This run uses the ASAP7 PDK with modified .lib files. The gates' delay, capacitance and power values were changed, so the results differ from those of the original ASAP7. The other PDK files (.lef, .gds, wire RC) are unchanged.

## src/rtl/usb_epp_host_pkg.sv

```systemverilog
// Shared EPP definitions: command encodings (also used by the peripheral driver)
// and the host engine state encoding.
package epp_pkg;

    localparam logic [1:0] CMD_WRITE_ADDR = 2'd0;
    localparam logic [1:0] CMD_READ_ADDR  = 2'd1;
    localparam logic [1:0] CMD_WRITE_DATA = 2'd2;
    localparam logic [1:0] CMD_READ_DATA  = 2'd3;

    typedef enum logic [2:0] {
        IDLE,
        SETUP,
        STROBE,
        RECOVER,
        DONE
    } epp_state_e;

    // Bit 0 of the encoding selects read, bit 1 selects the data strobe.
    function automatic logic cmd_is_write(input logic [1:0] t);
        return !t[0];
    endfunction

    function automatic logic cmd_is_addr(input logic [1:0] t);
        return !t[1];
    endfunction

endpackage

```

## src/rtl/usb_epp_host_if.sv

```systemverilog
// EPP port signals; master is the host engine, slave is the peripheral side.
interface usb_epp_host_if;
    logic       usb_write;
    logic       usb_astb;
    logic       usb_dstb;
    logic [7:0] usb_db_out;
    logic       usb_db_oe;
    logic [7:0] usb_db_in;
    logic       usb_wait;

    modport master (
        output usb_write, usb_astb, usb_dstb, usb_db_out, usb_db_oe,
        input  usb_db_in, usb_wait
    );

    modport slave (
        input  usb_write, usb_astb, usb_dstb, usb_db_out, usb_db_oe,
        output usb_db_in, usb_wait
    );
endinterface

```

## src/rtl/usb_epp_host_sync_2ff.sv

```systemverilog
// Two-flop synchronizer for a single EPP input entering the clk domain;
// RESET_VAL chooses what the line is assumed to be before it is first seen.
module sync_2ff #(
    parameter logic RESET_VAL = 1'b0
) (
    input  logic clk,
    input  logic rst,
    input  logic d,
    output logic q
);

    logic meta;

    always_ff @(posedge clk or posedge rst) begin
        if (rst) begin
            meta <= RESET_VAL;
            q    <= RESET_VAL;
        end else begin
            meta <= d;
            q    <= meta;
        end
    end

endmodule

```

## src/rtl/usb_epp_host.sv

```systemverilog
// EPP host engine: runs one address/data read or write per command on the
// Digilent EPP port and reports read data or a timeout.
module usb_epp_host
    import epp_pkg::*;
#(
    parameter int SETUP_CYCLES   = 2,
    parameter int TIMEOUT_CYCLES = 255
) (
    input  logic            clk,
    input  logic            rst,
    input  logic            cmd_valid,
    output logic            cmd_ready,
    input  logic [1:0]      cmd_type,
    input  logic [7:0]      cmd_data,
    output logic            rsp_valid,
    output logic [7:0]      rsp_data,
    output logic            rsp_timeout,
    usb_epp_host_if.master  epp
);

    localparam int             TO_W       = $clog2(TIMEOUT_CYCLES + 1);
    localparam logic [TO_W-1:0] TO_LAST    = TO_W'(TIMEOUT_CYCLES - 1);
    localparam logic [TO_W-1:0] TO_MAX     = TO_W'(TIMEOUT_CYCLES);
    localparam logic [3:0]      SETUP_LAST = 4'(SETUP_CYCLES - 1);

    epp_state_e      state;
    epp_state_e      next_state;
    logic            wait_s;
    logic            accept;
    logic            timeout_evt;
    logic [1:0]      type_q;
    logic [7:0]      data_q;
    logic [7:0]      rd_buf;
    logic [3:0]      setup_cnt;
    logic [TO_W-1:0] to_cnt;
    logic            is_write;

    // Busy until the wait line has actually been observed low.
    sync_2ff #(.RESET_VAL(1'b1)) u_wait_sync (
        .clk (clk),
        .rst (rst),
        .d   (epp.usb_wait),
        .q   (wait_s)
    );

    assign cmd_ready = (state == IDLE) && !wait_s;
    assign accept    = cmd_valid && cmd_ready;
    assign rsp_valid = (state == DONE);
    assign is_write  = cmd_is_write(type_q);

    always_ff @(posedge clk or posedge rst) begin
        if (rst) begin
            state <= IDLE;
        end else begin
            state <= next_state;
        end
    end

    // A wait edge seen on the last allowed cycle still wins over the timeout.
    always_comb begin
        next_state  = state;
        timeout_evt = 1'b0;
        case (state)
            IDLE: begin
                if (accept) next_state = SETUP;
            end
            SETUP: begin
                if (setup_cnt == SETUP_LAST) next_state = STROBE;
            end
            STROBE: begin
                if (wait_s) begin
                    next_state = RECOVER;
                end else if (to_cnt == TO_LAST) begin
                    next_state  = DONE;
                    timeout_evt = 1'b1;
                end
            end
            RECOVER: begin
                if (!wait_s) begin
                    next_state = DONE;
                end else if (to_cnt == TO_LAST) begin
                    next_state  = DONE;
                    timeout_evt = 1'b1;
                end
            end
            DONE: begin
                next_state = IDLE;
            end
            default: begin
                next_state = IDLE;
            end
        endcase
    end

    // Counters restart on every state entry, so each wait edge gets its own budget.
    always_ff @(posedge clk or posedge rst) begin
        if (rst) begin
            setup_cnt <= '0;
            to_cnt    <= '0;
        end else begin
            if (state == SETUP && next_state == SETUP) begin
                setup_cnt <= setup_cnt + 4'd1;
            end else begin
                setup_cnt <= '0;
            end
            if (next_state != state) begin
                to_cnt <= '0;
            end else if (to_cnt != TO_MAX) begin
                to_cnt <= to_cnt + 1'b1;
            end
        end
    end

    // Response registers only move on entry to DONE so they hold between responses.
    always_ff @(posedge clk or posedge rst) begin
        if (rst) begin
            type_q      <= '0;
            data_q      <= '0;
            rd_buf      <= '0;
            rsp_data    <= '0;
            rsp_timeout <= 1'b0;
        end else begin
            if (accept) begin
                type_q <= cmd_type;
                data_q <= cmd_data;
            end
            if (state == STROBE && wait_s && !is_write) begin
                rd_buf <= epp.usb_db_in;
            end
            if (next_state == DONE && state != DONE) begin
                rsp_timeout <= timeout_evt;
                rsp_data    <= (timeout_evt || is_write) ? 8'h00 : rd_buf;
            end
        end
    end

    always_comb begin
        epp.usb_write  = 1'b1;
        epp.usb_astb   = 1'b1;
        epp.usb_dstb   = 1'b1;
        epp.usb_db_oe  = 1'b0;
        epp.usb_db_out = 8'h00;
        if (state == SETUP || state == STROBE || state == RECOVER) begin
            epp.usb_write  = !is_write;
            epp.usb_db_oe  = is_write;
            epp.usb_db_out = is_write ? data_q : 8'h00;
        end
        if (state == STROBE) begin
            if (cmd_is_addr(type_q)) begin
                epp.usb_astb = 1'b0;
            end else begin
                epp.usb_dstb = 1'b0;
            end
        end
    end

endmodule

```

## src/flat_wrapper.sv

```systemverilog
// flat-port wrapper written by rule: the top's interface ports become plain ports
module usb_epp_host_flat import epp_pkg::*;
#(
    parameter int SETUP_CYCLES   = 2,
    parameter int TIMEOUT_CYCLES = 255
)
  (clk, rst, cmd_valid, cmd_ready, cmd_type, cmd_data, rsp_valid, rsp_data, rsp_timeout, epp_usb_write, epp_usb_astb, epp_usb_dstb, epp_usb_db_out, epp_usb_db_oe, epp_usb_db_in, epp_usb_wait);
  usb_epp_host_if epp_i ();
  input  logic clk;
  input  logic rst;
  input  logic cmd_valid;
  output logic cmd_ready;
  input  logic [1:0] cmd_type;
  input  logic [7:0] cmd_data;
  output logic rsp_valid;
  output logic [7:0] rsp_data;
  output logic rsp_timeout;
  output wire logic [$bits(epp_i.usb_write)-1:0] epp_usb_write;
  output wire logic [$bits(epp_i.usb_astb)-1:0] epp_usb_astb;
  output wire logic [$bits(epp_i.usb_dstb)-1:0] epp_usb_dstb;
  output wire logic [$bits(epp_i.usb_db_out)-1:0] epp_usb_db_out;
  output wire logic [$bits(epp_i.usb_db_oe)-1:0] epp_usb_db_oe;
  input wire logic [$bits(epp_i.usb_db_in)-1:0] epp_usb_db_in;
  input wire logic [$bits(epp_i.usb_wait)-1:0] epp_usb_wait;
  assign epp_usb_write = epp_i.usb_write;
  assign epp_usb_astb = epp_i.usb_astb;
  assign epp_usb_dstb = epp_i.usb_dstb;
  assign epp_usb_db_out = epp_i.usb_db_out;
  assign epp_usb_db_oe = epp_i.usb_db_oe;
  assign epp_i.usb_db_in = epp_usb_db_in;
  assign epp_i.usb_wait = epp_usb_wait;
  usb_epp_host #(.SETUP_CYCLES(SETUP_CYCLES), .TIMEOUT_CYCLES(TIMEOUT_CYCLES)) u_core (.clk(clk), .rst(rst), .cmd_valid(cmd_valid), .cmd_ready(cmd_ready), .cmd_type(cmd_type), .cmd_data(cmd_data), .rsp_valid(rsp_valid), .rsp_data(rsp_data), .rsp_timeout(rsp_timeout), .epp(epp_i));
endmodule
```

## config.mk

```make
export PLATFORM = asap7
export DESIGN_NAME = usb_epp_host_flat
export DESIGN_NICKNAME = d
export VERILOG_FILES = /design/src/rtl/usb_epp_host_pkg.sv /design/src/rtl/usb_epp_host_if.sv /design/src/rtl/usb_epp_host_sync_2ff.sv /design/src/rtl/usb_epp_host.sv /design/src/flat_wrapper.sv
export SDC_FILE = /design/constraint.sdc
export NUM_CORES = 1
export LEC_CHECK = 0
export ABC_CLOCK_PERIOD_IN_PS = 960
export BUFFER_PORTS_ARGS = -buffer_cell BUFx2_ASAP7_75t_R
export CORE_ASPECT_RATIO = 2
export CORE_UTILIZATION = 51
export CORNER = WC
export CTS_CLUSTER_DIAMETER = 10
export DETAILED_ROUTE_END_ITERATION = 6
export PLACE_DENSITY = 0.84
export SLEW_MARGIN = 40
export SYNTH_ARGS = -nofsm -noshare
export SYNTH_HDL_FRONTEND = slang
export SYNTH_SLANG_ARGS = --single-unit
export WC_NLDM_LIB_FILES = /design/modified/asap7sc7p5t_AO_RVT_SS_nldm_211120.lib /design/modified/asap7sc7p5t_INVBUF_RVT_SS_nldm_220122.lib /design/modified/asap7sc7p5t_OA_RVT_SS_nldm_211120.lib /design/modified/asap7sc7p5t_SIMPLE_RVT_SS_nldm_211120.lib /design/modified/asap7sc7p5t_SEQ_RVT_SS_nldm_220123.lib
```

## constraint.sdc

```tcl
# times in ps, capacitances in fF
create_clock -name clk -period 960 [get_ports clk]
set_input_delay 144 -clock clk [delete_from_list [all_inputs] [get_ports clk]]
set_output_delay 144 -clock clk [all_outputs]
set_load 3 [all_outputs]
```

## asap7_excerpts/config.mk

```make
# From asap7/config.mk (excerpt)
# The design's config.mk overrides what is set with ?=.
export DONT_USE_CELLS          = *x1p*_ASAP7* *xp*_ASAP7*
export DONT_USE_CELLS          += SDF* ICG*
export MIN_ROUTING_LAYER       ?= M2
export MIN_CLK_ROUTING_LAYER   ?= M4
export MAX_ROUTING_LAYER       ?= M7
```

## asap7_excerpts/tech.lef

```lef
# From asap7/lef/asap7_tech_1x_201209.lef (excerpt)
LAYER M1
  TYPE ROUTING ;
  DIRECTION VERTICAL ;
  PITCH 0.036 ;
  WIDTH 0.018 ;
END M1
LAYER M2
  TYPE ROUTING ;
  DIRECTION HORIZONTAL ;
  WIDTH 0.018 ;
  PITCH 0.045 0.036 ;
END M2
LAYER M3
  TYPE ROUTING ;
  DIRECTION VERTICAL ;
  PITCH 0.036 ;
  WIDTH 0.018 ;
END M3
LAYER M4
  TYPE ROUTING ;
  DIRECTION HORIZONTAL ;
  PITCH 0.048 ;
  WIDTH 0.024 ;
END M4
LAYER M5
  TYPE ROUTING ;
  DIRECTION VERTICAL ;
  PITCH 0.048 ;
  WIDTH 0.024 ;
END M5
LAYER M6
  TYPE ROUTING ;
  DIRECTION HORIZONTAL ;
  PITCH 0.064 ;
  WIDTH 0.032 ;
END M6
LAYER M7
  TYPE ROUTING ;
  DIRECTION VERTICAL ;
  PITCH 0.064 ;
  WIDTH 0.032 ;
  TYPE ROUTING ;
  DIRECTION VERTICAL ;
END M7
# From asap7/lef/asap7sc7p5t_28_R_1x_220121a.lef (excerpt)
SITE asap7sc7p5t
  CLASS CORE ;
  SIZE 0.054 BY 0.270 ;
END asap7sc7p5t
```

## asap7_excerpts/setRC.tcl

```tcl
# From asap7/setRC.tcl (excerpt)
# Resistance in kohm and capacitance in fF, per um of wire. Final timing uses extracted values instead.
set_layer_rc -layer M2 -resistance 4.62311E-02 -capacitance 1.84542E-01
set_layer_rc -layer M3 -resistance 3.63251E-02 -capacitance 1.53955E-01
set_layer_rc -layer M4 -resistance 2.03083E-02 -capacitance 1.89434E-01
set_layer_rc -layer M5 -resistance 1.93005E-02 -capacitance 1.71593E-01
set_layer_rc -layer M6 -resistance 1.18619E-02 -capacitance 1.76146E-01
set_layer_rc -layer M7 -resistance 1.25311E-02 -capacitance 1.47030E-01
set_wire_rc -signal -resistance 3.23151E-02 -capacitance 1.73323E-01
set_wire_rc -clock -resistance 5.13971E-02 -capacitance 1.44549E-01
```

## asap7_excerpts/modified/cells.lib

```liberty
/* modified .lib: these are not the original PDK's values */
/* Excerpt of the modified library that the flow read. Cells: for some kinds of gate, the type with
   the most instances after synthesis of the first run. Some cells of the worst setup path after
   synthesis of the first run are included. Some of that path's arcs have their delay table, with
   only the index points near the path's slews and loads. Where several tables fit an arc's edges,
   the slowest sets its delay; tables that set no delay on this path are left out. Further tables
   are examples, with their first few index points only. All files have the units and conditions of
   the first. Other cells, attributes and tables are omitted. */
/* /design/modified/asap7sc7p5t_AO_RVT_SS_nldm_211120.lib (modified) */
library (asap7sc7p5t_AO_RVT_SS_nldm_211120) {
  delay_model : table_lookup;
  capacitive_load_unit (1,ff);
  leakage_power_unit : "1pW";
  time_unit : "1ps";
  voltage_unit : "1V";
  input_threshold_pct_fall : 50;
  input_threshold_pct_rise : 50;
  nom_voltage : 0.63;
  output_threshold_pct_fall : 50;
  output_threshold_pct_rise : 50;
  slew_lower_threshold_pct_fall : 10;
  slew_lower_threshold_pct_rise : 10;
  slew_upper_threshold_pct_fall : 90;
  slew_upper_threshold_pct_rise : 90;
  lu_table_template (delay_template_7x7_x1) {
    variable_1 : input_net_transition;
    variable_2 : total_output_net_capacitance;
  }
  cell (AO21x1_ASAP7_75t_R) {
    area : 0.08748;
    leakage_power () {
      value : 2552.91;
    }
    pin (Y) {
      direction : output;
      function : "(A1 * A2) + (B)";
      max_capacitance : 46.08;
      timing () {
        related_pin : "A1";
        timing_sense : positive_unate;
        timing_type : combinational;
        cell_rise (delay_template_7x7_x1) {
          index_1 ("5, 10");
          index_2 ("0.72, 1.44, 2.88");
          values ( \
            "37.7768, 45.8155, 60.6258", \
            "39.71, 47.7534, 62.5616" \
          );
        }
      }
    }
    pin (A1) {
      direction : input;
      capacitance : 0.540231;
      rise_capacitance : 0.540231;
      fall_capacitance : 0.532413;
    }
    pin (A2) {
      direction : input;
      capacitance : 0.554665;
      rise_capacitance : 0.554415;
      fall_capacitance : 0.554665;
    }
    pin (B) {
      direction : input;
      capacitance : 0.555598;
      rise_capacitance : 0.551608;
      fall_capacitance : 0.555598;
    }
  }
}
/* /design/modified/asap7sc7p5t_INVBUF_RVT_SS_nldm_220122.lib (modified) */
library (asap7sc7p5t_INVBUF_RVT_SS_nldm_211120) {
  lu_table_template (delay_template_7x7_x1) {
    variable_1 : input_net_transition;
    variable_2 : total_output_net_capacitance;
  }
  cell (BUFx2_ASAP7_75t_R) {
    area : 0.0729;
    leakage_power () {
      value : 3526.63;
    }
    pin (Y) {
      direction : output;
      function : "A";
      max_capacitance : 92.16;
      timing () {
        related_pin : "A";
        timing_sense : positive_unate;
        timing_type : combinational;
        cell_fall (delay_template_7x7_x1) {
          index_1 ("10, 20, 40, 80");
          index_2 ("5.76, 11.52, 23.04");
          values ( \
            "68.6917, 92.433, 138.51", \
            "74.6318, 98.4151, 144.54", \
            "86.1235, 109.66, 155.677", \
            "105.325, 129.238, 175.196" \
          );
        }
      }
    }
    pin (A) {
      direction : input;
      capacitance : 0.612865;
      rise_capacitance : 0.612865;
      fall_capacitance : 0.612714;
    }
  }
  cell (INVx1_ASAP7_75t_R) {
    area : 0.04374;
    leakage_power () {
      value : 1435.53;
    }
    pin (Y) {
      direction : output;
      function : "!A";
      max_capacitance : 46.08;
    }
    pin (A) {
      direction : input;
      capacitance : 0.503526;
      rise_capacitance : 0.503526;
      fall_capacitance : 0.502957;
    }
  }
  cell (INVx2_ASAP7_75t_R) {
    area : 0.05832;
    pin (Y) {
      direction : output;
      function : "!A";
      max_capacitance : 92.16;
      timing () {
        related_pin : "A";
        timing_sense : negative_unate;
        timing_type : combinational;
        cell_rise (delay_template_7x7_x1) {
          index_1 ("80, 160");
          index_2 ("2.88, 5.76, 11.52");
          values ( \
            "39.3814, 55.4866, 79.0278", \
            "52.1145, 74.5287, 107.698" \
          );
        }
      }
    }
    pin (A) {
      direction : input;
      capacitance : 0.965143;
      rise_capacitance : 0.965143;
      fall_capacitance : 0.963655;
    }
  }
}
/* /design/modified/asap7sc7p5t_OA_RVT_SS_nldm_211120.lib (modified) */
library (asap7sc7p5t_OA_RVT_SS_nldm_211120) {
  lu_table_template (delay_template_7x7_x1) {
    variable_1 : input_net_transition;
    variable_2 : total_output_net_capacitance;
  }
  power_lut_template (power_template_7x7_x1) {
    variable_1 : input_transition_time;
    variable_2 : total_output_net_capacitance;
  }
  cell (OA21x2_ASAP7_75t_R) {
    area : 0.10206;
    leakage_power () {
      value : 6738.34;
    }
    pin (Y) {
      direction : output;
      function : "(A1 * B) + (A2 * B)";
      max_capacitance : 92.16;
      timing () {
        related_pin : "B";
        timing_sense : positive_unate;
        timing_type : combinational;
        when : "(A1 * !A2)";
        cell_rise (delay_template_7x7_x1) {
          index_1 ("20, 40, 80");
          index_2 ("1.44, 2.88");
          values ( \
            "60.6094, 70.5747", \
            "69.1225, 79.082", \
            "83.3196, 93.5694" \
          );
        }
      }
      internal_power () {
        related_pin : "B";
        when : "(!A1 * A2)";
        rise_power (power_template_7x7_x1) {
          index_1 ("5, 10, 20");
          index_2 ("1.44, 2.88, 5.76");
          values ( \
            "0.14316, 0.149449, 0.155308", \
            "0.141157, 0.147224, 0.153185", \
            "0.137774, 0.143268, 0.14922" \
          );
        }
      }
    }
    pin (A1) {
      direction : input;
      capacitance : 0.661776;
      rise_capacitance : 0.655747;
      fall_capacitance : 0.661776;
    }
    pin (A2) {
      direction : input;
      capacitance : 0.700372;
      rise_capacitance : 0.700372;
      fall_capacitance : 0.699367;
    }
    pin (B) {
      direction : input;
      capacitance : 0.685774;
      rise_capacitance : 0.685774;
      fall_capacitance : 0.677956;
    }
  }
}
/* /design/modified/asap7sc7p5t_SIMPLE_RVT_SS_nldm_211120.lib (modified) */
library (asap7sc7p5t_SIMPLE_RVT_SS_nldm_211120) {
  lu_table_template (delay_template_7x7_x1) {
    variable_1 : input_net_transition;
    variable_2 : total_output_net_capacitance;
  }
  power_lut_template (power_template_7x7_x1) {
    variable_1 : input_transition_time;
    variable_2 : total_output_net_capacitance;
  }
  cell (AND3x1_ASAP7_75t_R) {
    area : 0.08748;
    leakage_power () {
      value : 2156.15;
    }
    pin (Y) {
      direction : output;
      function : "(A * B * C)";
      max_capacitance : 46.08;
      timing () {
        related_pin : "A";
        timing_sense : positive_unate;
        timing_type : combinational;
        cell_rise (delay_template_7x7_x1) {
          index_1 ("5, 10, 20");
          index_2 ("0.72, 1.44, 2.88");
          values ( \
            "34.3048, 40.5453, 51.3717", \
            "35.5997, 41.8034, 52.6608", \
            "38.5679, 44.7899, 55.6396" \
          );
        }
      }
    }
    pin (A) {
      direction : input;
      capacitance : 0.488315;
      rise_capacitance : 0.486871;
      fall_capacitance : 0.488315;
    }
    pin (B) {
      direction : input;
      capacitance : 0.454908;
      rise_capacitance : 0.454908;
      fall_capacitance : 0.446766;
    }
    pin (C) {
      direction : input;
      capacitance : 0.454205;
      rise_capacitance : 0.454205;
      fall_capacitance : 0.444489;
    }
  }
  cell (MAJx2_ASAP7_75t_R) {
    area : 0.13122;
    leakage_power () {
      value : 3497.85;
    }
    pin (Y) {
      direction : output;
      function : "(A * B) + (A * C) + (B * C)";
      max_capacitance : 92.16;
      timing () {
        related_pin : "A";
        timing_sense : positive_unate;
        timing_type : combinational;
        cell_rise (delay_template_7x7_x1) {
          index_1 ("5, 10");
          index_2 ("1.44, 2.88, 5.76");
          values ( \
            "39.9546, 47.3754, 60.226", \
            "41.8766, 49.2767, 62.1429" \
          );
        }
      }
    }
    pin (A) {
      direction : input;
      capacitance : 0.705968;
      rise_capacitance : 0.705604;
      fall_capacitance : 0.705968;
    }
    pin (B) {
      direction : input;
      capacitance : 1.32871;
      rise_capacitance : 1.31804;
      fall_capacitance : 1.32871;
    }
    pin (C) {
      direction : input;
      capacitance : 1.12093;
      rise_capacitance : 1.12093;
      fall_capacitance : 1.11876;
    }
  }
  cell (NAND2x1_ASAP7_75t_R) {
    area : 0.08748;
    leakage_power () {
      value : 1815.42;
    }
    pin (Y) {
      direction : output;
      function : "(!A) + (!B)";
      max_capacitance : 46.08;
      timing () {
        related_pin : "A";
        timing_sense : negative_unate;
        timing_type : combinational;
        cell_fall (delay_template_7x7_x1) {
          index_1 ("40, 80, 160");
          index_2 ("1.44, 2.88, 5.76");
          values ( \
            "22.4295, 29.7093, 42.6", \
            "28.7459, 37.6811, 52.6073", \
            "36.6375, 48.7152, 67.6634" \
          );
        }
      }
      timing () {
        related_pin : "B";
        timing_sense : negative_unate;
        timing_type : combinational;
        cell_rise (delay_template_7x7_x1) {
          index_1 ("20, 40, 80");
          index_2 ("0.72, 1.44");
          values ( \
            "17.548, 22.3197", \
            "23.1055, 29.3877", \
            "30.7731, 39.3122" \
          );
        }
      }
      internal_power () {
        related_pin : "B";
        rise_power (power_template_7x7_x1) {
          index_1 ("5, 10, 20");
          index_2 ("0.72, 1.44");
          values ( \
            "0.198188, 0.204387", \
            "0.190048, 0.19781", \
            "0.183727, 0.187914" \
          );
        }
      }
    }
    pin (A) {
      direction : input;
      capacitance : 0.878654;
      rise_capacitance : 0.878654;
      fall_capacitance : 0.847799;
    }
    pin (B) {
      direction : input;
      capacitance : 0.878222;
      rise_capacitance : 0.878134;
      fall_capacitance : 0.878222;
    }
  }
  cell (NOR2x1_ASAP7_75t_R) {
    area : 0.08748;
    leakage_power () {
      value : 2691.53;
    }
    pin (Y) {
      direction : output;
      function : "(!A * !B)";
      max_capacitance : 46.08;
      timing () {
        related_pin : "A";
        timing_sense : negative_unate;
        timing_type : combinational;
        cell_rise (delay_template_7x7_x1) {
          index_1 ("5, 10, 20");
          index_2 ("0.72, 1.44, 2.88");
          values ( \
            "19.2437, 25.6608, 38.355", \
            "21.496, 27.9607, 40.7071", \
            "25.395, 31.9081, 44.732" \
          );
        }
      }
    }
    pin (A) {
      direction : input;
      capacitance : 0.836782;
      rise_capacitance : 0.812652;
      fall_capacitance : 0.836782;
    }
    pin (B) {
      direction : input;
      capacitance : 0.850532;
      rise_capacitance : 0.850532;
      fall_capacitance : 0.848999;
    }
  }
  cell (OR3x1_ASAP7_75t_R) {
    area : 0.08748;
    leakage_power () {
      value : 2295.32;
    }
    pin (Y) {
      direction : output;
      function : "(A) + (B) + (C)";
      max_capacitance : 46.08;
    }
    pin (A) {
      direction : input;
      capacitance : 0.560163;
      rise_capacitance : 0.560163;
      fall_capacitance : 0.559408;
    }
    pin (B) {
      direction : input;
      capacitance : 0.521121;
      rise_capacitance : 0.514395;
      fall_capacitance : 0.521121;
    }
    pin (C) {
      direction : input;
      capacitance : 0.521652;
      rise_capacitance : 0.51254;
      fall_capacitance : 0.521652;
    }
  }
  cell (OR4x1_ASAP7_75t_R) {
    area : 0.10206;
    pin (Y) {
      direction : output;
      function : "(A) + (B) + (C) + (D)";
      max_capacitance : 46.08;
      timing () {
        related_pin : "D";
        timing_sense : positive_unate;
        timing_type : combinational;
        cell_fall (delay_template_7x7_x1) {
          index_1 ("40, 80");
          index_2 ("0.72, 1.44");
          values ( \
            "86.7907, 95.5196", \
            "94.356, 103.196" \
          );
        }
      }
    }
    pin (A) {
      direction : input;
      capacitance : 0.565068;
      rise_capacitance : 0.565068;
      fall_capacitance : 0.562193;
    }
    pin (B) {
      direction : input;
      capacitance : 0.520078;
      rise_capacitance : 0.513551;
      fall_capacitance : 0.520078;
    }
    pin (C) {
      direction : input;
      capacitance : 0.51597;
      rise_capacitance : 0.507906;
      fall_capacitance : 0.51597;
    }
    pin (D) {
      direction : input;
      capacitance : 0.535445;
      rise_capacitance : 0.525597;
      fall_capacitance : 0.535445;
    }
  }
  cell (TIEHIx1_ASAP7_75t_R) {
    area : 0.04374;
    leakage_power () {
      value : 1.64764;
    }
    pin (H) {
      direction : output;
      function : "1";
    }
  }
  cell (XNOR2x2_ASAP7_75t_R) {
    area : 0.16038;
    leakage_power () {
      value : 8527.9;
    }
    pin (Y) {
      direction : output;
      function : "(A * B) + (!A * !B)";
      max_capacitance : 92.16;
      timing () {
        related_pin : "A";
        timing_sense : positive_unate;
        timing_type : combinational;
        when : "B";
        cell_rise (delay_template_7x7_x1) {
          index_1 ("5, 10, 20");
          index_2 ("1.44, 2.88, 5.76");
          values ( \
            "48.3389, 57.2598, 72.6737", \
            "50.3449, 59.2691, 74.6844", \
            "54.2988, 63.2066, 78.6267" \
          );
        }
      }
    }
    pin (A) {
      direction : input;
      capacitance : 0.983388;
      rise_capacitance : 0.982501;
      fall_capacitance : 0.983388;
    }
    pin (B) {
      direction : input;
      capacitance : 0.936082;
      rise_capacitance : 0.936082;
      fall_capacitance : 0.843276;
    }
  }
}
/* /design/modified/asap7sc7p5t_SEQ_RVT_SS_nldm_220123.lib (modified) */
library (asap7sc7p5t_SEQ_RVT_SS_nldm_220123) {
  lu_table_template (delay_template_7x7) {
    variable_1 : input_net_transition;
    variable_2 : total_output_net_capacitance;
  }
  power_lut_template (passive_power_template_7x1) {
    variable_1 : input_transition_time;
  }
  cell (DFFASRHQNx1_ASAP7_75t_R) {
    area : 0.37908;
    leakage_power () {
      value : 6647.29;
    }
    pin (QN) {
      direction : output;
      function : "IQN";
      max_capacitance : 46.08;
      timing () {
        related_pin : "CLK";
        timing_sense : non_unate;
        timing_type : rising_edge;
        cell_fall (delay_template_7x7) {
          index_1 ("5, 10");
          index_2 ("2.88, 5.76");
          values ( \
            "154.802, 185.422", \
            "157.567, 188.166" \
          );
        }
      }
    }
    pin (CLK) {
      direction : input;
      capacitance : 0.512099;
      rise_capacitance : 0.512099;
      fall_capacitance : 0.511407;
      internal_power () {
        when : "(!D * !RESETN * !SETN * !QN)";
        rise_power (passive_power_template_7x1) {
          index_1 ("5, 10");
          values ( \
            "0.169814, 0.168557" \
          );
        }
      }
    }
    pin (D) {
      direction : input;
      capacitance : 0.622817;
      rise_capacitance : 0.622817;
      fall_capacitance : 0.615598;
    }
    pin (RESETN) {
      direction : input;
      capacitance : 0.830749;
      rise_capacitance : 0.830749;
      fall_capacitance : 0.827258;
    }
    pin (SETN) {
      direction : input;
      capacitance : 1.21116;
      rise_capacitance : 1.21116;
      fall_capacitance : 1.21056;
    }
    ff (IQN,IQNN) {
      clear : "!SETN";
      clocked_on : "CLK";
      next_state : "!D";
      preset : "!RESETN";
    }
  }
}
```

# results with the modified .lib
### After elaboration in Yosys (flattened, before gate mapping)

Index checks and enable logic that the tools add are counted.
W data, S select, Z words.

| word-level totals | value |
|---|---|
| bits in registers | 44 |
| memories kept | 0 |
| logic and storage cells | 58 |
| output and inout port bits | 23 |
| bits in writable memories | 0 |
| bits in latches | 0 |
| ROM bits | 0 |

| cells by class | value |
|---|---|
| $lt $le $gt $ge | 0 |
| multipliers | 0 |
| add/sub/neg operators | 2 |
| div/mod/pow operators | 0 |
| bitwise gates (word level) | 0 |
| equality and inequality tests | 11 |
| shift-type cells | 0 |
| multiplexer cells | 22 |
| reductions and logical operators | 13 |

Operators by type and width:

| kind | number |
|---|---|
| $mux W8 | 5 |
| $mux W3 | 5 |
| $pmux W3 S4 | 1 |
| $mux W1 | 9 |
| $add A8 B1 Y8 const B | 1 |
| $eq A8 B8 Y1 const B | 1 |
| $ne A8 B8 Y1 const B | 1 |
| $eq A3 B1 Y1 const B | 2 |
| $eq A3 B2 Y1 const B | 2 |
| $eq A3 B3 Y1 const B | 2 |
| $logic_and A1 B1 Y1 | 6 |
| $add A4 B1 Y4 const B | 1 |
| $eq A4 B1 Y1 const B | 1 |
| $mux W4 | 1 |
| $logic_not A3 Y1 | 1 |
| $logic_or A1 B1 Y1 | 3 |
| $ne A3 B3 Y1 | 1 |
| $ne A3 B3 Y1 const B | 1 |
| $logic_not A1 Y1 | 2 |
| $pmux W1 S2 | 1 |
| $reduce_bool A2 Y1 | 1 |

### Depth between registers and ports, before layout

Gate-level depths: netlist of the first run.

| logic depth | value |
|---|---|
| depth in word-level cells | 8 |
| depth in mapped cells | 7 |

### By module

From an unflattened synthesis of the first run, not the netlist that was laid out.

| second synthesis, totals | value |
|---|---|
| cells, all modules | 201 |
| area total of the unflattened synthesis | 31.260 um^2 |

Modules (own cells, without submodules):

| module | area an instance (um^2) | times used | cells an instance |
|---|---|---|---|
| usb_epp_host | 30.239 | 1 | 195 |
| sync_2ff | 1.021 | 1 | 6 |

### Worst setup path before layout of the first run

No wires, ideal clock.

| path | value |
|---|---|
| path type | register -> register |
| from | register u_core.state[1] |
| to | register u_core.rd_buf[0] |
| arrival time | 638.5 ps |
| stages on the path, launching flop included | 8 |
| required time | 902.8 ps |
| slack | 264.3 ps |
| setup time | 57.2 ps |
| cell sequence | DFFASRHQNx1 > INVx2 > NAND2x1 > OR4x1 > BUFx2 > BUFx2 > NAND2x1 > OA21x2 |

| between the ends | value |
|---|---|
| longest elaborated chain between the ends | 3 |

RTL lines:

| item | line | RTL |
|---|---|---|
| start, declared | usb_epp_host.sv:26 | `epp_state_e state;` |
| start signal, assigned | usb_epp_host.sv:55 | `state <= next_state;` |
| $eq A3 B2 Y1 | usb_epp_host.sv:127 | `if (state == STROBE && wait_s && !is_write) begin` |
| $logic_and A1 B1 Y1 (2 in series) | usb_epp_host.sv:127 |  |
| end signal, assigned | usb_epp_host.sv:128 | `rd_buf <= epp.usb_db_in;` |
| end, declared | usb_epp_host.sv:33 | `logic [7:0] rd_buf;` |

Every way passes these cells.
A chain may end at the register's enable or synchronous reset.

### Worst setup path after layout of the first run

| path | value |
|---|---|
| from | register u_core.state[0] |
| to | output port epp_usb_db_out[6] |

| between the ends | value |
|---|---|
| longest elaborated chain between the ends | 4 |
| elaborated cells between the ends (all ways) | 6 |
| those cells by class | eq/ne: 3; mux: 1; reduce/logical: 2 |

RTL lines:

| item | line | RTL |
|---|---|---|
| $eq A3 B1 Y1 or $eq A3 B2 Y1 (tied branches) | usb_epp_host.sv:143 | `if (state == SETUP \|\| state == STROBE \|\| state == RECOVER) begin` |
| $logic_or A1 B1 Y1 | usb_epp_host.sv:143 |  |
| $logic_or A1 B1 Y1 * | usb_epp_host.sv:143 |  |
| $mux W8 * | usb_epp_host.sv:143 |  |
| end, declared | flat_wrapper.sv:21 | `output wire logic [$bits(epp_i.usb_db_out)-1:0] epp_usb_db_out;` |

Every way passes the cells marked *; elsewhere a longest branch is shown, timed or not.

### Cells and area after synthesis of the first run, for the excerpt's cell types

Cells by type:

| library cell | number | total area (um^2) |
|---|---|---|
| DFFASRHQNx1 | 44 | 16.680 |
| NAND2x1 | 26 | 2.274 |
| INVx1 | 24 | 1.050 |
| OA21x2 | 22 | 2.245 |
| NOR2x1 | 11 | 0.962 |
| OR3x1 | 8 | 0.700 |
| AO21x1 | 7 | 0.612 |
| BUFx2 | 7 | 0.510 |
| OR4x1 | 6 | 0.612 |
| AND3x1 | 5 | 0.437 |
| XNOR2x2 | 1 | 0.160 |
| MAJx2 | 1 | 0.131 |
| INVx2 | 1 | 0.058 |
| TIEHIx1 | 1 | 0.044 |
| types not in the excerpt (16) | 37 | 4.593 |
| all cells | 201 | 31.070 |

### Cell delays on the worst setup path before layout of the first run

No wires, ideal clock.

| start of the path | value |
|---|---|
| path type | register -> register |
| launch clock arrival | 0.0 ps |

Arc by arc:

| library cell | timing arc | edges | input slew (ps) | load (fF) | arc delay (ps) | arrival at the output (ps) |
|---|---|---|---|---|---|---|
| DFFASRHQNx1 | CLK->QN | rise->fall | 0.0 | 5.27 | 177.5 | 177.5 |
| INVx2 | A->Y | fall->rise | 122.8 | 4.17 | 54.9 | 232.4 |
| NAND2x1 | A->Y | rise->fall | 68.3 | 3.76 | 39.7 | 272.1 |
| OR4x1 | D->Y | fall->fall | 68.1 | 0.61 | 90.8 | 362.9 |
| BUFx2 | A->Y | fall->fall | 32.3 | 5.88 | 82.2 | 445.1 |
| BUFx2 | A->Y | fall->fall | 59.4 | 7.35 | 102.0 | 547.1 |
| NAND2x1 | B->Y | fall->rise | 72.3 | 0.69 | 28.9 | 576.0 |
| OA21x2 | B->Y | rise->rise | 37.6 | 0.62 | 62.4 | 638.5 |

| at the end point | value |
|---|---|
| arrival time | 638.5 ps |
| required time | 902.8 ps |
| slack | 264.3 ps |

# results with the modified .lib
==> run summary, run 1 <==
Outcome = complete, no violations
IO Pins = 45
Die Y-Extent = 13.0 um
Clock tree root buffer cell = BUFx4
YS warnings = 1
Vias per Instance = 5.60
Setup TNS = 0 ps
Row Count = 40
# hold bufs at CTS = 1
Clk sink count = 44
Slack of the critical path = 159 ps
Peak supply drop = 2.56 mV
# Max-Cap Violations = 0
Cell total after placement = 370
Vias in the first global route = 2086
CP startpoint kind = flop
Post-DP HPWL = 417 um
Routed M3 length = 296 um
Leakage = 708 nW
Num CTS Buffers = 5
Final WL = 529 um
PwrDens = 4200 mW/mm^2
Synthesis-stage register bit count = 44
Design area = 39.9 sq um
Tot Pwr = 0.168 mW
Final core utilization = 0.677
Final Skew = 10.5 ps
First-pass GRT wire length = 912 um
Syn Inst Count = 201
Worst Path Class, Setup = flop to output pin
RSZ-0062 raised after global routing = false
Synth unique cells = 30
Reg2reg start = u_core.state[1]
First DRT Iteration DRCs = 53
Tightest Pin Transition = 167 ps
Core Area = 58.9 sq um
Width of the die = 7.52 um
Vias = 2152
Top_reg_cell synth = DFFASRHQNx1
Area growth syn-to-layout = 28.3%
Cell Area, Placed = 38.5 sq um
Post-route minimum period = 801 ps
Crit path arrival time = 657 ps
Worst Hold Class = input port to asynchronous set/reset pin
Setup crit end kind = output pin
Crit path launch = u_core.state[0]
Worst R2R Setup Slack = 172 ps
Antenna Nets Post-Route = 0
Highest clock rate = 1.25 GHz
Layout cell share with drive strength beyond 1 = 0.368
Max Transition Viols Final = 0
CTS tree = done
Max H-tree Level = 2
Most frequent cells in the layout = BUFx2 (55), DFFASRHQNx1 (44), TIEHIx1 (44)
Post-CTS setup buffer count = 0
Final setup fails = 0
Final cell count without fillers = 384
Clock latency on the worst-skew pair = 148 ps
Setup WS pre-CTS = 204 ps
Largest net degree at the start of global routing = 33
Ant diodes = 0
Critical Path RT = 816 ps
DRT Pass-1 Iters = 4
Die ar. = 98.0 sq um
Resize count post-CTS = 0
WL M4 = 38 um
Commonest non-fill, non-tap cell in the layout = BUFx2
I/O Buffers = 44
DR DRC count = 0
Total GRT Usage = 0.0712
Worst hold margin = 30.2 ps
Register area share after synthesis = 0.537
Wire length per cell = 1.38 um
Final hold violation count = 0
Post-synth ARST share = 1.00
Worst rel slew slack = 0.477
Cell Area, Synth = 31.1 sq um
Layout Nets = 325
Total grt overflow = 0
M2 Wirelength = 160 um
Tcrit/Tclk final = 0.834
Initial cell density of the core = 0.527
Crit Path Max Fanout = 10
Routability cong. = 0.492
CTS Buffer Depth = 2
Mean area per synthesized cell = 0.155 sq um
Clock Pin Slew Worst Setup and Hold Paths = 67 ps
kinds of logic (layout without fill, tap and decap cells):
group,count (synthesis),after routing,synth area share
other,1,44,0.00141
buffers and inverters,34,94,0.0624
AND/OR/NAND/NOR,74,74,0.223
XOR/XNOR,2,2,0.0103
AO/OA/AOI/OAI,45,45,0.161
flip-flops,44,44,0.537
adder cells (fa/ha/maj),1,1,0.00422
final timing paths:
check,end,cells past startpoint
min in group clk,u_core.u_wait_sync.meta,2
max in group asynchronous,u_core.data_q[4],5
max,epp_usb_db_out[6],4
min,u_core.to_cnt[1],3
min reg2reg,u_core.u_wait_sync.q,1
max reg2reg,u_core.rd_buf[1],8
cell type report:
| cell class | instances | area, sq um |
|---|---|---|
| clock buffers | 5 | 0.510 |
| clock inverters | 3 | 0.204 |
| fillers | 366 | 19.0 |
| inverters | 25 | 1.14 |
| multi-input cells | 122 | 12.4 |
| flip-flops and latches | 44 | 16.7 |
| well taps | 80 | 2.33 |
| tie cells | 44 | 1.92 |
| repair buffers | 61 | 4.65 |
metal layers:
metal,up-vias,global-route usage,part of all wire
M6,0,0,0
M5,0,0.0349,0.062
M1,834,-,-
M2,1175,0.129,0.30
M4,38,0.0249,0.072
M7,-,0,0
M3,105,0.158,0.56
flip-flops by register name, summed over array words and instances, names as in the netlist:
| signal | count |
|---|---|
| u_core.state | 3 |
| u_core.rsp_data | 8 |
| u_core.type_q | 2 |
| u_core.rsp_timeout | 1 |
| u_core.u_wait_sync.meta | 1 |
| u_core.data_q | 8 |
| u_core.to_cnt | 8 |
| u_core.u_wait_sync.q | 1 |
| u_core.rd_buf | 8 |
| u_core.setup_cnt | 4 |
critical path, stage by stage (launching register included):
cell and delay [ps]:
DFFASRHQNx1 190, BUFx2 100, AO21x2 106, NOR2x1 35, BUFx2 75
Yosys cell counts, drive strengths merged (2+ instances only):
| library cell | n | area, sq um |
|---|---|---|
| DFFASRHQN | 44 | 16.7 |
| NAND2 | 26 | 2.27 |
| INV | 25 | 1.11 |
| OA21 | 22 | 2.25 |
| NOR2 | 12 | 1.11 |
| BUF | 9 | 0.831 |
| AND3 | 8 | 0.744 |
| AND4 | 8 | 0.875 |
| OAI22 | 8 | 1.17 |
| OR3 | 8 | 0.700 |
| AO21 | 7 | 0.612 |
| OR4 | 6 | 0.612 |
| AND2 | 4 | 0.350 |
| OAI21 | 3 | 0.350 |
| AOI21 | 2 | 0.233 |
power by group:
group	internal (mW)	switching, mW
registers	0.0479	0.0163
logic	0.0416	0.0392
clock network	0.00690	0.0148
Note: power is estimated with default switching activity, not from simulation.
==> inputs of run 2 (changes only) <==
ABC_CLOCK_PERIOD_IN_PS = 770   (was 960)
clock period = 770 ps   (was 960 ps; I/O delays follow)
# results with the modified .lib
==> run 2 against run 1 <==
  * Register-to-register slack worse by 100 ps
  * Critical endpoint is now epp_usb_dstb
  * Die area stayed put
  * Critical path type unchanged
  * Largest cell class unchanged
  * Non-clock buffer count is 12 higher
  * Highest routed layer unchanged
  * Sequential power is 22% higher
==> run summary, run 2 (synthesis gave the netlist of run 1 again) <==
Outcome = complete, no violations
Antenna Nets Post-Route = 0
PwrDens = 5280 mW/mm^2
Clk sink count = 44
Tightest Pin Transition = 150 ps
First DRT Iteration DRCs = 74
Largest net degree at the start of global routing = 17
Tot Pwr = 0.218 mW
IO Pins = 45
Die Y-Extent = 13.0 um
Post-DP HPWL = 437 um
Critical Path RT = 655 ps
Layout cell share with drive strength beyond 1 = 0.391
Width of the die = 7.52 um
Clock Pin Slew Worst Setup and Hold Paths = 67 ps
Total grt overflow = 0
I/O Buffers = 44
Worst Path Class, Setup = flop to output pin
Crit Path Max Fanout = 7
CP startpoint kind = flop
Critical Path Max Stage Delay = 164 ps
Final WL = 565 um
Highest clock rate = 1.32 GHz
Max H-tree Level = 2
Leakage = 757 nW
Area growth syn-to-layout = 32.7%
Vias in the first global route = 2145
DR DRC count = 0
Crit-path slowest cell = DFFASRHQNx1
Worst path cell trace = BUFx3, BUFx6f, INVx6, NAND2x2, OR3x1, BUFx3
Die ar. = 98.0 sq um
Worst Hold Class = input port to flop
Peak supply drop = 3.26 mV
Core Area = 58.9 sq um
Routability cong. = 0.508
RSZ-0062 raised after global routing = true
Commonest non-fill, non-tap cell in the layout = BUFx2
Setup crit end kind = output pin
# Max-Cap Violations = 0
DRT Pass-1 Iters = 2
Final core utilization = 0.700
Worst R2R Setup Slack = 68 ps
Vias = 2169
Clock tree root buffer cell = BUFx4
CTS Buffer Depth = 2
Fill cells = 318
Num CTS Buffers = 5
Ant diodes = 0
Crit path arrival time = 639 ps
Final setup fails = 0
Post-route minimum period = 755 ps
Most used cell, CP = BUFx3
Final Skew = 10.4 ps
Layout Nets = 338
Wire length per cell = 1.42 um
CTS tree = done
Clock latency on the worst-skew pair = 150 ps
Tcrit/Tclk final = 0.980
Row Count = 40
Vias per Instance = 5.46
Final hold violation count = 0
Worst rel slew slack = 0.530
First-pass GRT wire length = 930 um
Most frequent cells in the layout = BUFx2 (63), DFFASRHQNx1 (44), TIEHIx1 (44)
Total GRT Usage = 0.0739
Initial cell density of the core = 0.527
Max Transition Viols Final = 0
## run 2: critical path: cells and delay by family (launching register included)
family,cells,cell delay [ps]
flip-flops,1,164
AND/OR/NAND/NOR,2,94
buffers and inverters,4,231
## run 2: power by group
group          internal [mW]  switching, mW
Combinational         0.0548         0.0527
Sequential            0.0597         0.0188
Clock                 0.0120         0.0189
Total                  0.127         0.0905
## run 2: metrics by stage
stage | area [sq um] | std cells | worst slack, ps | TNS (ps) | hold WS [ps]
2_1_floorplan | 33.0 | 244 | 74.3 | 0 | 87.4
3_3_place_gp | 38.2 | 366 | 119 | 0 | 101
3_5_place_dp | 39.2 | 376 | 65.8 | 0 | 102
4_1_cts | 40.5 | 390 | 9.06 | 0 | 11.4
5_1_grt | 41.2 | 397 | -11.8 | -11.8 | 2.88
6_report | 41.2 | 397 | 15.2 | 0 | 14.1
## run 2: metal layers
| metal | vias up | track usage | routed length [um] |
|---|---|---|---|
| M1 | 862 | - | - |
| M2 | 1174 | 0.122 | 163 |
| M3 | 96 | 0.171 | 325 |
| M4 | 37 | 0.0307 | 43 |
| M5 | 0 | 0.0345 | 33 |
| M6 | 0 | 0 | 0 |
| M7 | - | 0 | 0 |
## run 2: cell type report
cell class	count	area [sq um]	share of cell area
inverters	25	1.20	0.0290
multi-input cells	123	12.6	0.305
clock buffers	6	0.773	0.0187
well taps	80	2.33	0.0566
clock inverters	2	0.102	0.00248
tie cells	44	1.92	0.0467
flip-flops and latches	44	16.7	0.405
repair buffers	73	5.64	0.137
## run 2: timing repair
| item | CTS | global route |
|---|---|---|
| gates resized for setup | 0 | 10 |
| hold buffers | 4 | 0 |
| endpoints found under the hold margin | 8 | 0 |
| cloned | 1 | 0 |
| setup buffers | 2 | 5 |
| pin swaps | 0 | 1 |
| setup endpoints to repair | 10 | 9 |
## run 2: final timing paths
| check | start | depth (start not counted) | endpoint |
|---|---|---|---|
| max | u_core.state[1] | 6 | epp_usb_dstb |
| min | epp_usb_db_in[4] | 2 | u_core.rd_buf[4] |
| max reg2reg | u_core.state[1] | 7 | u_core.to_cnt[0] |
| min reg2reg | u_core.u_wait_sync.meta | 1 | u_core.u_wait_sync.q |
| max in group asynchronous | rst | 6 | u_core.u_wait_sync.meta |
| min in group asynchronous | rst | 4 | u_core.to_cnt[2] |
